[config.mk]
export PLATFORM = asap7
export DESIGN_NAME = seq_detect_prog
export DESIGN_NICKNAME = d
export VERILOG_FILES = /design/src/rtl/seq_detect_prog.sv
export SDC_FILE = /design/constraint.sdc
export NUM_CORES = 1
export LEC_CHECK = 0
export BUFFER_PORTS_ARGS = -buffer_cell BUFx4_ASAP7_75t_R
export CAP_MARGIN = 20
export CORE_ASPECT_RATIO = 0.5
export CORE_MARGIN = 2
export CORE_UTILIZATION = 55
export CORNER = TC
export CTS_CLUSTER_DIAMETER = 10
export CTS_CLUSTER_SIZE = 16
export DETAILED_ROUTE_END_ITERATION = 10
export GPL_ROUTABILITY_DRIVEN = 0
export HOLD_SLACK_MARGIN = 12.0
export PLACE_DENSITY = 0.76
export SETUP_SLACK_MARGIN = 40.0
export SLEW_MARGIN = 20
export SYNTH_ARGS = -nofsm -noshare
export SYNTH_HDL_FRONTEND = slang
export SYNTH_SLANG_ARGS = --single-unit
export TNS_END_PERCENT = 30
[constraint.sdc]
# times in ps, capacitances in fF
create_clock -name clk -period 310 [get_ports clk]
set_input_delay 15.5 -clock clk [delete_from_list [all_inputs] [get_ports clk]]
set_output_delay 15.5 -clock clk [all_outputs]
set_load 2 [all_outputs]
[src/rtl/seq_detect_prog.sv]
// Runtime-programmable two-pattern serial detector with registered hit pulses.
// Optional saturating hit counter is built only when SEQ_DETECT_CNT_EN is defined.
module seq_detect_prog #(
   parameter int MAX_LEN = 8,
   parameter int LEN_W   = $clog2(MAX_LEN) + 1,
   parameter int CNT_W   = 8
) (
   input  logic               clk,
   input  logic               rst,
   input  logic               cfg_load,
   input  logic [MAX_LEN-1:0] cfg_pat_a,
   input  logic [LEN_W-1:0]   cfg_len_a,
   input  logic [MAX_LEN-1:0] cfg_pat_b,
   input  logic [LEN_W-1:0]   cfg_len_b,
   input  logic               cfg_overlap,
   input  logic               data_valid,
   input  logic               data_in,
   input  logic               cnt_clr,
   output logic               armed,
   output logic               hit_a,
   output logic               hit_b,
   output logic [CNT_W-1:0]   hit_cnt
);

   localparam logic [0:0] S_IDLE = 1'b0;
   localparam logic [0:0] S_RUN  = 1'b1;
   localparam logic [LEN_W-1:0] MAX_L = LEN_W'(MAX_LEN);

   logic [0:0]         state_q, state_d;
   logic [MAX_LEN-1:0] pat_a_q, pat_a_d;
   logic [MAX_LEN-1:0] pat_b_q, pat_b_d;
   logic [LEN_W-1:0]   len_a_q, len_a_d;
   logic [LEN_W-1:0]   len_b_q, len_b_d;
   logic               ovl_q, ovl_d;
   logic [MAX_LEN-1:0] hist_q, hist_d;
   logic [LEN_W-1:0]   fill_q, fill_d;
   logic               hit_a_q, hit_a_d;
   logic               hit_b_q, hit_b_d;
   logic               accept;
   logic [MAX_LEN-1:0] nh;
   logic               match_a, match_b;

   // Low len bits of the new history equal the pattern, with enough bits seen.
   function automatic logic pat_match(
      input logic [MAX_LEN-1:0] h,
      input logic [MAX_LEN-1:0] p,
      input logic [LEN_W-1:0]   len,
      input logic [LEN_W-1:0]   f
   );
      logic ok;
      ok = 1'b1;
      for (int i = 0; i < MAX_LEN; i++) begin
         if (i < int'(len) && h[i] != p[i]) ok = 1'b0;
      end
      return ok && (len != '0) && (len <= MAX_L) &&
             (({1'b0, f} + 1'b1) >= {1'b0, len});
   endfunction

   // Next-state: config latch, history shift, match evaluation.
   always_comb begin
      state_d = state_q;
      pat_a_d = pat_a_q;
      pat_b_d = pat_b_q;
      len_a_d = len_a_q;
      len_b_d = len_b_q;
      ovl_d   = ovl_q;
      hist_d  = hist_q;
      fill_d  = fill_q;
      hit_a_d = 1'b0;
      hit_b_d = 1'b0;
      accept  = (state_q == S_RUN) && !cfg_load && data_valid;
      nh      = {hist_q[MAX_LEN-2:0], data_in};
      match_a = pat_match(nh, pat_a_q, len_a_q, fill_q);
      match_b = pat_match(nh, pat_b_q, len_b_q, fill_q);
      if (cfg_load) begin
         state_d = S_RUN;
         pat_a_d = cfg_pat_a;
         pat_b_d = cfg_pat_b;
         len_a_d = cfg_len_a;
         len_b_d = cfg_len_b;
         ovl_d   = cfg_overlap;
         hist_d  = '0;
         fill_d  = '0;
      end else if (accept) begin
         hit_a_d = match_a;
         hit_b_d = match_b;
         hist_d  = nh;
         fill_d  = (fill_q == MAX_L) ? fill_q : fill_q + 1'b1;
         if (!ovl_q && (match_a || match_b)) begin
            hist_d = '0;
            fill_d = '0;
         end
      end
   end

   // Detector state registers with synchronous reset.
   always_ff @(posedge clk) begin
      if (rst) begin
         state_q <= S_IDLE;
         pat_a_q <= '0;
         pat_b_q <= '0;
         len_a_q <= '0;
         len_b_q <= '0;
         ovl_q   <= 1'b0;
         hist_q  <= '0;
         fill_q  <= '0;
         hit_a_q <= 1'b0;
         hit_b_q <= 1'b0;
      end else begin
         state_q <= state_d;
         pat_a_q <= pat_a_d;
         pat_b_q <= pat_b_d;
         len_a_q <= len_a_d;
         len_b_q <= len_b_d;
         ovl_q   <= ovl_d;
         hist_q  <= hist_d;
         fill_q  <= fill_d;
         hit_a_q <= hit_a_d;
         hit_b_q <= hit_b_d;
      end
   end

   assign armed = (state_q == S_RUN);
   assign hit_a = hit_a_q;
   assign hit_b = hit_b_q;

`ifdef SEQ_DETECT_CNT_EN
   logic [CNT_W-1:0] cnt_q, cnt_d;
   logic [CNT_W:0]   cnt_sum;

   // Saturating add of 0..2 hits per accepted bit; clear wins.
   always_comb begin
      cnt_sum = {1'b0, cnt_q} + (CNT_W+1)'(hit_a_d) + (CNT_W+1)'(hit_b_d);
      cnt_d   = cnt_sum[CNT_W] ? '1 : cnt_sum[CNT_W-1:0];
      if (cnt_clr) cnt_d = '0;
   end

   // Hit counter register.
   always_ff @(posedge clk) begin
      if (rst) cnt_q <= '0;
      else     cnt_q <= cnt_d;
   end

   assign hit_cnt = cnt_q;
`else
   logic cnt_clr_unused;
   assign cnt_clr_unused = cnt_clr;
   assign hit_cnt = '0;
`endif

endmodule

After elaboration in Yosys (flattened, before gate mapping)
Index checks and enable logic that the tools add are counted.
{ "classes": {"n_mux": 19, "bitwise": 1, "n_addsub": 2, "reduce_logical": 33, "n_lt_le_gt_ge": 20, "eq_ne": 18} }
{ "op_table": {"columns": ["cell", "count"], "rows": [
  ["less-than comparator 3 x 4 -> 1 bit (first input constant)", 8],
  ["logical AND 1 bit", 25],
  ["less-than comparator 1 x 4 -> 1 bit (first input constant)", 4],
  ["less-than comparator 2 x 4 -> 1 bit (first input constant)", 4],
  ["two-way mux 1 bit", 16],
  ["!= test 1 bit", 16],
  ["greater-or-equal comparator 5 x 4 -> 1 bit", 2],
  ["less-or-equal comparator 4 bit (second input constant)", 2],
  ["two-way mux 4 bit", 2],
  ["nonzero test 4 bit", 2],
  ["two-way mux 7 bit", 1],
  ["adder 4 x 1 -> 5 bit (second input constant)", 1],
  ["adder 4 x 1 -> 4 bit (second input constant)", 1],
  ["equality test 4 bit (second input constant)", 1],
  ["OR reduction 3 bit", 1],
  ["logical NOT 1 bit", 2],
  ["!= test 2 x 1 -> 1 bit (second input constant)", 1],
  ["AND reduction 2 bit", 1],
  ["OR reduction 2 bit", 1],
  ["logical OR 1 bit", 1],
  ["inverter 1 bit", 1]
]} }
{ "totals": {"output_inout_bits": 11, "in_bits": 31, "regBits": 39} }

Longest topological paths before layout
Gate-level depths: netlist of run 1.
{ "depth": {"depth_word": 17, "depth_mapped": 9} }

Worst setup path before layout of run 1
Ideal clock, no wire load.
{ "synth_path": {"kind": "register to register", "start": "register fill_q[2]", "end": "register fill_q[0]", "n_path_buf": 1, "stages_incl_launch_ff": 9, "slack_ps": 18.8, "arrival_time_ps": 270.9, "setup_time_ps": 20.3, "cell_sequence": "DFFHQNx1 -> NOR3x2 -> OR3x1 -> OA211x2 -> AND4x1 -> AO22x2 -> BUFx12f -> NAND2x2 -> AO32x2"} }
{ "synth_between": {"elab_chain_cells": 7} }
{ "synth_rtl": {"columns": ["item", "line", "text"], "rows": [
  ["start, declared", "36", "logic [LEN_W-1:0] fill_q, fill_d;"],
  ["start signal, assigned", "117", "fill_q <= fill_d;"],
  ["adder 4 x 1 -> 5 bit", "56", "(({1'b0, f} + 1'b1) >= {1'b0, len});"],
  ["greater-or-equal comparator 5 x 4 -> 1 bit", "56", null],
  ["logical AND 1 bit", "55", "return ok && (len != '0) && (len <= MAX_L) &&"],
  ["logical OR 1 bit", "89", "if (!ovl_q && (match_a || match_b)) begin"],
  ["logical AND 1 bit", "89", null],
  ["!= test 2 x 1 -> 1 bit (no source line)", null, null],
  ["AND reduction 2 bit (no source line)", null, null]
]} }
Several ways; a longest one is shown, not always the timed one.
A chain may end at the register's enable or synchronous reset.

Final worst setup path of run 1
{ "layout_path": {"start": "register hist_q[3]", "end": "register hist_q[4]"} }
{ "layout_between": {"elab_chain_cells": 12} }
{ "layout_rtl": {"columns": ["item", "line", "text"], "rows": [
  ["start, declared", "35", "logic [MAX_LEN-1:0] hist_q, hist_d;"],
  ["start signal, assigned", "116", "hist_q <= hist_d;"],
  ["!= test 1 bit", "53", "if (i < int'(len) && h[i] != p[i]) ok = 1'b0;"],
  ["logical AND 1 bit", "53", null],
  ["two-way mux 1 bit (4 in a row)", "53", null],
  ["logical AND 1 bit (3 in a row)", "55", null],
  ["logical OR 1 bit", "89", null],
  ["logical AND 1 bit", "89", null],
  ["two-way mux 7 bit (*)", "89", null]
]} }
Every way passes the cells marked *; elsewhere a longest branch is shown, timed or not.

==> results of run 1 <==
==> sequential cells by signal, summed over array words and instances, names as in the netlist <==
signal and flops:
pat_a_q 8, hit_b 1, pat_b_q 8, fill_q 4, len_a_q 4, armed 1, hit_a 1, len_b_q 4
hist_q 7, ovl_q 1
==> stage by stage <==
| step | setup TNS [ps] | instance area, sq um |
|---|---|---|
| after global placement | -6.76 | 36.3 |
| after detailed placement | -8.99 | 36.3 |
| after CTS | 0 | 39.5 |
| after floorplan | 0 | 32.7 |
| final | 0 | 41.0 |
| after global routing | 0 | 41.0 |
==> final cells by class <==
cell class              count  area [sq um]
clock buffers               6         0.583
fillers                   248          14.4
tie cells                   8         0.350
multi-input cells         157          18.0
well taps                  38          1.11
clock inverters             1        0.0729
inverters                  10         0.481
repair buffers            103          9.03
flip-flops and latches     39          11.4
==> cells by family (layout without fill, tap and decap cells) <==
family / after synthesis / after routing / share of synthesized area [%]
simple gates: 70 / 70 / 20.2
compound gates: 68 / 69 / 25.9
flops: 39 / 39 / 35.1
buf+inv: 36 / 120 / 9.72
xor+xnor: 17 / 17 / 8.60
fa+ha+maj: 1 / 1 / 0.405
other cells: 1 / 8 / 0.135
==> how the worst min path moves through the flow <==
stage	start	to	cells after the start
after floorplan	cfg_load	armed$_SDFFE_PP0P_	1
after global placement	cfg_load	armed$_SDFFE_PP0P_	2
after detailed placement	cfg_load	armed$_SDFFE_PP0P_	2
after CTS	cfg_pat_b[3]	pat_b_q[3]$_SDFFE_PP0P_	3
after global routing	cfg_pat_b[5]	pat_b_q[5]$_SDFFE_PP0P_	3
final	cfg_len_a[0]	len_a_q[0]$_SDFFE_PP0P_	3
==> worst max-delay path, cell delays in order, from the launching register on <==
cell and delay, ps:
DFFHQNx1 71, XNOR2x1 34, OA211x2 32, AO22x1 22, AND4x2 40, AO22x2 38
AOI211x1 23, OA21x2 31
==> Yosys cell counts (2+ instances only) <==
cell type / number / area share, %
AO32x1: 2 / 0.72
INVx1: 9 / 1.2
AND3x1: 5 / 1.4
XNOR2x1: 4 / 2.2
AO32x2: 2 / 0.81
XNOR2x2: 11 / 5.4
XOR2x2: 2 / 0.99
NAND2x1: 27 / 7.3
AO21x1: 5 / 1.4
AO221x1: 2 / 0.90
AND2x2: 6 / 1.6
OA211x2: 30 / 11
AOI211x1: 6 / 3.2
BUFx4f: 2 / 0.72
OR2x2: 3 / 0.81
DFFHQNx1: 39 / 35
OA21x2: 13 / 4.1
NOR2x1: 10 / 2.7
OR3x1: 8 / 2.2
AND4x1: 8 / 2.5
BUFx12f: 2 / 1.6
BUFx2: 19 / 4.3
==> timing repair <==
action	CTS	global route
hold buffers	29	14
setup buffers	2	6
resized for setup	4	2
setup endpoints to repair	11	11
hold endpoints to repair	28	14
cloned	1	0
pin swaps	12	12
==> routing by layer <==
layer | vias up | global-route usage (%)
M1 | 988 | -
M2 | 1316 | 13.3
M3 | 143 | 10.9
M4 | 25 | 2.40
M5 | 0 | 2.22
M6 | 0 | 0
M7 | - | 0
==> power breakdown <==
group / internal (mW) / switching, mW
Sequential: 0.155 / 0.00833
Combinational: 0.0473 / 0.0320
Clock: 0.0338 / 0.0485
==> impl_results.md, run 1 <==
* Critical R2R Capture: hist_q[4]$_SDFFE_PP0P_
* Setup ws final at 14.9 ps
* Ratio of cells with drive above 1 in the final layout at 59.6%
* Final Util at roughly three quarters
* Slew @ Worst Pin at 159 ps
* Remaining Overflow, GRT at 0
* Vias per cell at 6.83
* R2R depth at 7
* Ant. Diodes at 0
* Detailed-route DRC error count at 0
* I/O pin total at between 40 and 50
* Routed WL at about 700 microns
* Post-synthesis cell area at 32.4 sq um
* Clock root cell: BUFx4
* Worst hold path class: primary input to register
* Synth async-reset ratio at 0%
* CORE AREA at 55.4 sq um
* Unrepaired setup endpoints after global routing: true
* YS warnings at 1
* Dpl hpwl at 504 microns
* Clock sink count at 39
* Hold WS at 13.4 ps
* R2R Setup Slk at ~15 ps
* Global-route wire length before repair at 1080 microns
* Nets at 355
* TritonCTS clock tree: done
* Power Total at 325 uW
* Crit path kind: register to register
* CTS clk-pin slew, worst paths at about 23 ps
* Most common cell after layout, fill and taps aside: BUFx2
* Fin. Hold Viols at 0
* Flops & latches, synth at 39
* Fmax at 3390 MHz
* Vias in the first global route at 2,228
* Tmin final at 295 ps
* CTS H-tree lvls at 2
* Die area at 140 sq um
* Worst endpoint required time at 363 ps
* Gr usage total at 5.91%
* WL M4 at 75 microns
* # setup viols final at 0
* Routed M2 length at roughly 280 microns
* Worst slew margin at around half
* Max Cap Viol at 0
* Final period utilization at a little over nine tenths
* Largest net degree at the start of global routing at a little over 50
* Drt pass-1 iters at 4
* Total CTS buffers at 5
* Final count of pins violating max slew at 0
* Pre-CTS WS at -5.86 ps
* Detailed-route via count at 2,472
* Initial DRC Count at 54
* Synth-to-layout area growth at 26.7%
* Skew-Pair Late Insertion Delay at 56 ps
* Synth cell types at 39
* Crit start category: register
* Buffers added on ports at 32
* Layout Cells excl Fill at 362
* Most frequent cells in the layout: 44 x BUFx2, 37 x BUFx4, 36 x DFFHQNx1, 30 x OA211x2, 27 x NAND2x1
* Drt wl/cell at 1.92 microns
* Peak supply drop at approximately 4.2 mV
* Post-Synthesis Cells at 232
* Leak pwr at 37.5 nW
* Sequential-to-total area share from yosys stat at 35.1%
* Syn_area_per_cell at 0.140 sq um
* Worst r2r src: hist_q[3]$_SDFFE_PP0P_
* Clk buf depth at 2
* Top sig layer: M5
* CP Capture Type: register
* M3 wire len at 307 microns
* Ys flop type: DFFHQNx1
* Die height at around 9.4 microns
* Crit path arrival time at 348 ps
* Die Span X at 14.9 microns
* Cell Pwr Density at 7920 nW/um^2
* CP startpoint: hist_q[3]$_SDFFE_PP0P_
* CP Capture Point: hist_q[4]$_SDFFE_PP0P_
* Number of cells after detailed placement at 303
* Clock Skews at ~2.9 ps
* Outcome: complete, no violations
* Critical Path Fanout Max at 5
* Initial Utilization at 58.5%
* ANT nets after route at 0
* Site Rows at 19
Power figures use the tool's default switching activity.
==> inputs of run 2 (changes only) <==
--- a/config.mk
+++ b/config.mk
@@ -16,7 +16,7 @@
 export DETAILED_ROUTE_END_ITERATION = 10
 export GPL_ROUTABILITY_DRIVEN = 0
 export HOLD_SLACK_MARGIN = 12.0
-export PLACE_DENSITY = 0.76
+export PLACE_DENSITY_LB_ADDON = 0.05
 export SETUP_SLACK_MARGIN = 40.0
 export SLEW_MARGIN = 20
 export SYNTH_ARGS = -nofsm -noshare
==> run 2 against run 1 <==
Compared with the run above: clock-buffer cell count rose by 2; first-iteration DRC count rose by 52%; clock power rose by 47%; final cell count rose by 0.55%; combinational power fell by 2.5%; largest power group unchanged; register-to-register slack improved by 3 ps; fmax rose by 1.2%.
==> impl_results.md, run 2 (same netlist as run 1, synthesis figures left out) <==
* Remaining Overflow, GRT at 0
* Hold path endpoint: hist_q[0]$_SDFFE_PP0P_
* Outcome: complete, no violations
* Delay-heaviest family, CP: compound AO/OA/AOI/OAI gates
* Detailed-route DRC error count at 0
* Drt pass-1 iters at 4
* Drt wl/cell at ~1.9 microns
* Die Span X at 14.9 microns
* Peak supply drop at 5.13 mV
* Buffers and inverters on the worst path at 0
* Tmin final at 292 ps
* Hold WS at roughly 16 ps
* Global-route wire length before repair at 1100 microns
* Most common cell after layout, fill and taps aside: BUFx2
* Crit path arrival time at ~340 ps
* # setup viols final at 0
* Most frequent cells in the layout: 53 x BUFx2, 37 x BUFx4, 35 x DFFHQNx1, 30 x OA211x2, 27 x NAND2x1
* Total CTS buffers at 5
* Final count of pins violating max slew at 0
* Gr usage total at 6.01%
* Site Rows at 19
* Synth-to-layout area growth at 27.6%
* CTS clk-pin slew, worst paths at 24 ps
* Critical R2R Capture: fill_q[2]$_SDFFE_PP0P_
* Cell Pwr Density at 8760 nW/um^2
* Worst endpoint required time at ~360 ps
* Unrepaired setup endpoints after global routing: true
* Largest stage delay, worst path at around 74 ps
* Buffers added on ports at 32
* Worst min-delay path startpoint: data_in
* WHS Path Cells at 4
* TritonCTS clock tree: done
* Routed WL at just under 700 microns
* Fmax at 3430 MHz
* Max Cap Viol at 0
* Worst slew margin at a little under half
* Final Util at 74.6%
* R2R Setup Slk at about 18 ps
* Ratio of cells with drive above 1 in the final layout at 59.8%
* Fin. Hold Viols at 0
* Worst r2r src: fill_q[0]$_SDFFE_PP0P_
* Initial Utilization at 58.5%
* Critical path, cell by cell: NOR3x2, OR3x1, OA211x2, AND4x1, AO22x2, NAND2x2, AO32x2
* CP Capture Type: register
* Slew @ Worst Pin at 172 ps
* Critical Path Fanout Max at 5
* Worst hold path class: primary input to register
* Clock root cell: BUFx4
* Dpl hpwl at between 400 and 500 microns
* CTS H-tree lvls at 2
* Clock sink count at 39
* CORE AREA at 55.4 sq um
* Crit start category: register
* Ant. Diodes at 0
* Detailed-route via count at 2,515
* Leak pwr at 37.2 nW
* Crit path kind: register to register
* Clk buf depth at 2
* Biggest regs: pat_a_q x8, pat_b_q x8, hist_q x7
* Die area at 140 sq um
* Largest net degree at the start of global routing at 51
* I/O pin total at 42
* R2R depth at 7
* Final period utilization at 94.1%
* Die height at approximately 9.4 microns
* Vias per cell at 6.91
* Total negative slack at 0 ps
* Clock Skews at 3.36 ps
* Skew-Pair Late Insertion Delay at 57 ps
* Nets at 356
* ANT nets after route at 0
* Initial DRC Count at 82
* Crit path max-delay cell type: DFFHQNx2
* Vias in the first global route at 2,340
-- run 2: report_power, final --
group | internal [mW] | switching [mW]
registers | 0.155 | 0.00889
logic | 0.0466 | 0.0306
clock network | 0.0695 | 0.0511
-- run 2: routing by layer --
metal	track usage (%)	vias up	wire, microns
M5	1.86	0	23
M2	13.9	1346	297
M1	-	989	-
M6	0	0	0
M4	3.39	23	75
M3	10.2	157	294
M7	0	-	0
-- run 2: how the worst max path moves through the flow --
| stage | startpoint | to | cells past startpoint |
|---|---|---|---|
| 5_1_grt | len_a_q[1]$_SDFFE_PP0P_ | fill_q[0]$_SDFFE_PP0P_ | 7 |
| 3_3_place_gp | fill_q[0]$_SDFFE_PP0P_ | fill_q[0]$_SDFFE_PP0P_ | 7 |
| 3_5_place_dp | fill_q[0]$_SDFFE_PP0P_ | fill_q[0]$_SDFFE_PP0P_ | 7 |
| 6_report | fill_q[0]$_SDFFE_PP0P_ | fill_q[2]$_SDFFE_PP0P_ | 7 |
| 2_1_floorplan | hist_q[3]$_SDFFE_PP0P_ | fill_q[0]$_SDFFE_PP0P_ | 8 |
| 4_1_cts | hist_q[3]$_SDFFE_PP0P_ | fill_q[0]$_SDFFE_PP0P_ | 7 |
-- run 2: metrics by stage --
stage          power (mW)  std cells  cell area, sq um  setup slack [ps]
5_1_grt             0.372        364              41.3              13.7
6_report            0.362        364              41.3              18.4
3_5_place_dp        0.233        299              35.9             -6.50
3_3_place_gp        0.232        299              35.9             -2.77
2_1_floorplan       0.224        239              32.7              23.1
4_1_cts             0.362        363              41.2              20.5
-- run 2: timing repair --
action / CTS / global route
hold buffers: 52 / 1
endpoints found under the setup margin: 11 / 11
endpoints found under the hold margin: 27 / 1
gates cloned: 1 / 0
setup buffers: 3 / 0
pin swaps: 11 / 3
resized for setup: 4 / 1
-- run 2: cell type report --
class | instances | area, sq um
Tie cell | 8 | 0.350
Tap cell | 38 | 1.11
Clock buffer | 8 | 1.12
Fill cell | 273 | 14.1
Inverter | 10 | 0.481
Multi-Input combinational cell | 157 | 18.0
Sequential cell | 39 | 11.4
Timing Repair Buffer | 104 | 8.85
-- run 2: worst min-delay path, stage by stage --
cell	delay, ps
BUFx4	25
NAND2x1	14
AOI21x1	9
OA21x2	23
==> inputs of run 3 (changes only) <==
--- a/config.mk
+++ b/config.mk
@@ -5,18 +5,18 @@
 export SDC_FILE = /design/constraint.sdc
 export NUM_CORES = 1
 export LEC_CHECK = 0
-export BUFFER_PORTS_ARGS = -buffer_cell BUFx4_ASAP7_75t_R
 export CAP_MARGIN = 20
 export CORE_ASPECT_RATIO = 0.5
 export CORE_MARGIN = 2
-export CORE_UTILIZATION = 55
+export CORE_UTILIZATION = 43
 export CORNER = TC
 export CTS_CLUSTER_DIAMETER = 10
 export CTS_CLUSTER_SIZE = 16
 export DETAILED_ROUTE_END_ITERATION = 10
+export DONT_BUFFER_PORTS = 1
 export GPL_ROUTABILITY_DRIVEN = 0
 export HOLD_SLACK_MARGIN = 12.0
-export PLACE_DENSITY_LB_ADDON = 0.05
+export PLACE_DENSITY = 0.68
 export SETUP_SLACK_MARGIN = 40.0
 export SLEW_MARGIN = 20
 export SYNTH_ARGS = -nofsm -noshare
==> run 3 against run 2 <==
Compared with the run above: critical path type unchanged; first-iteration DRC count shrank 46%; highest routed layer unchanged; clock power shrank 6%; global-route usage shrank 0.60 points.
==> impl_results.md, run 3 (same netlist as run 1, synthesis figures left out) <==
* Clock sink count at 39
* Remaining Overflow, GRT at 0
* Detailed-route DRC error count at 0
* Crit path max-delay cell type: DFFHQNx1
* Clock Skews at around 4 ps
* Most common cell after layout, fill and taps aside: BUFx2
* Delay-heaviest family, CP: compound AO/OA/AOI/OAI gates
* Routed WL at between 700 and 800 microns
* Fin. Hold Viols at 0
* # setup viols final at 0
* Die height at 10.1 microns
* CP Capture Type: register
* Hold WS at 17.2 ps
* Die Span X at 16.3 microns
* Vias in the first global route at 2,394
* Skew-Pair Late Insertion Delay at 56 ps
* Drt pass-1 iters at 3
* Tmin final at about 300 ps
* Crit start category: register
* Critical path, cell by cell: NOR3x2, OR3x1, OA211x2, AND4x1, AO22x2, AOI211x1, OA21x2
* Peak supply drop at 2.90 mV
* Slew @ Worst Pin at ~170 ps
* Buffers and inverters on the worst path at 0
* Largest stage delay, worst path at 73 ps
* Total CTS buffers at 5
* Clk buf depth at 2
* Worst endpoint required time at 356 ps
* Power Total at 354 uW
* Cell Pwr Density at 8730 nW/um^2
* Fmax at 3330 MHz
* Setup ws final at 9.42 ps
* TritonCTS clock tree: done
* Ant. Diodes at 0
* ANT nets after route at 0
* Crit path arrival time at 347 ps
* Most frequent cells in the layout: 85 x BUFx2, 35 x DFFHQNx1, 30 x OA211x2, 27 x NAND2x1, 20 x BUFx3
* Number of cells after detailed placement at 275
* Nets at 357
* I/O pin total at 42
* Pre-CTS WS at -2.59 ps
* CTS H-tree lvls at 2
* Max Cap Viol at 0
* Final period utilization at 97.0%
* Clock root cell: BUFx4
* Synth-to-layout area growth at 25.0%
* Worst hold path class: primary input to register
* Vias per cell at 6.72
* Site Rows at 22
* Die area at 165 sq um
* Biggest regs: pat_a_q x8, pat_b_q x8, hist_q x7
* Crit path kind: register to register
* Initial Utilization at 44.7%
* Worst slew margin at between 40% and 50%
* Detailed-route via count at 2,488
* Fillcell total at 331
* Placed cell areas at around 33 sq um
* Leak pwr at 35.8 nW
* Outcome: complete, no violations
* Design area at 40.5 sq um
* Unrepaired setup endpoints after global routing: true
* Largest net degree at the start of global routing at 51
* Layout Cells excl Fill at 370
* Global-route wire length before repair at 1150 microns
* CTS clk-pin slew, worst paths at 25 ps
* Dpl hpwl at 487 microns
* CORE AREA at 72.5 sq um
* Ratio of cells with drive above 1 in the final layout at 59.5%
* Final count of pins violating max slew at 0
* Critical Path Fanout Max at 5
* Initial DRC Count at 44
* Gr usage total at around 5.4%
* Buffers added on ports at 0
* Drt wl/cell at slightly below 2 microns
run 3: changes by cell type in the layout (fill, tap and decap cells not counted), sizes merged:
| cell | delta |
|---|---|
| BUF | -1 |
| INV | +1 |
run 3: per-stage QoR:
step                      util, %  TNS, ps
after floorplan                 -        0
after global placement       45.4   -0.276
after detailed placement     45.4    -2.59
after CTS                    55.9        0
after global routing         55.9        0
final                        55.9        0
run 3: worst register-to-register path, delay by kind of cell (launching register included):
family	cells	stage delay [ps]
AOI/OAI and AO/OA	4	127
DFF	1	73
and+or+nand+nor	3	90
run 3: worst paths after layout:
check	cells after the start	slack (ps)	end	start
setup reg to reg	7	9	hist_q[2]$_SDFFE_PP0P_	fill_q[0]$_SDFFE_PP0P_
hold / removal	5	17	hist_q[0]$_SDFFE_PP0P_	data_in
hold reg to reg	2	88	hist_q[3]$_SDFFE_PP0P_	hist_q[2]$_SDFFE_PP0P_
setup / recovery	7	9	hist_q[2]$_SDFFE_PP0P_	fill_q[0]$_SDFFE_PP0P_
run 3: power by group:
group | switching (mW) | leakage (nW) | internal, mW
Clock | 0.0509 | 1.39 | 0.0626
Sequential | 0.00900 | 8.97 | 0.155
Combinational | 0.0318 | 25.4 | 0.0441
run 3: routing by layer:
| metal | part of all wire [%] | routed length (microns) | global-route usage (%) | vias to the layer above |
|---|---|---|---|---|
| M7 | 0 | 0 | 0 | - |
| M6 | 0 | 0 | 0 | 0 |
| M5 | 5.0 | 36 | 2.08 | 0 |
| M4 | 12 | 85 | 2.32 | 33 |
| M3 | 45 | 322 | 9.89 | 182 |
| M2 | 38 | 273 | 12.1 | 1282 |
| M1 | - | - | - | 991 |
run 3: area by class of cell:
type | instances | area, sq um | area share, %
Tap cell | 44 | 1.28 | 3.17
Clock inverter | 1 | 0.0729 | 0.180
Sequential cell | 39 | 11.4 | 28.2
Multi-Input combinational cell | 157 | 18.0 | 44.4
Inverter | 10 | 0.481 | 1.19
Clock buffer | 6 | 0.948 | 2.34
Tie cell | 8 | 0.350 | 0.864
Timing Repair Buffer | 105 | 7.95 | 19.6
run 3: timing repair:
action,4_1_cts,5_1_grt
gates cloned,1,0
pin swaps,8,0
endpoints found under the hold margin,36,0
endpoints found under the setup margin,11,11
hold buffers,85,0
gates resized for setup,4,0
setup buffers,2,0
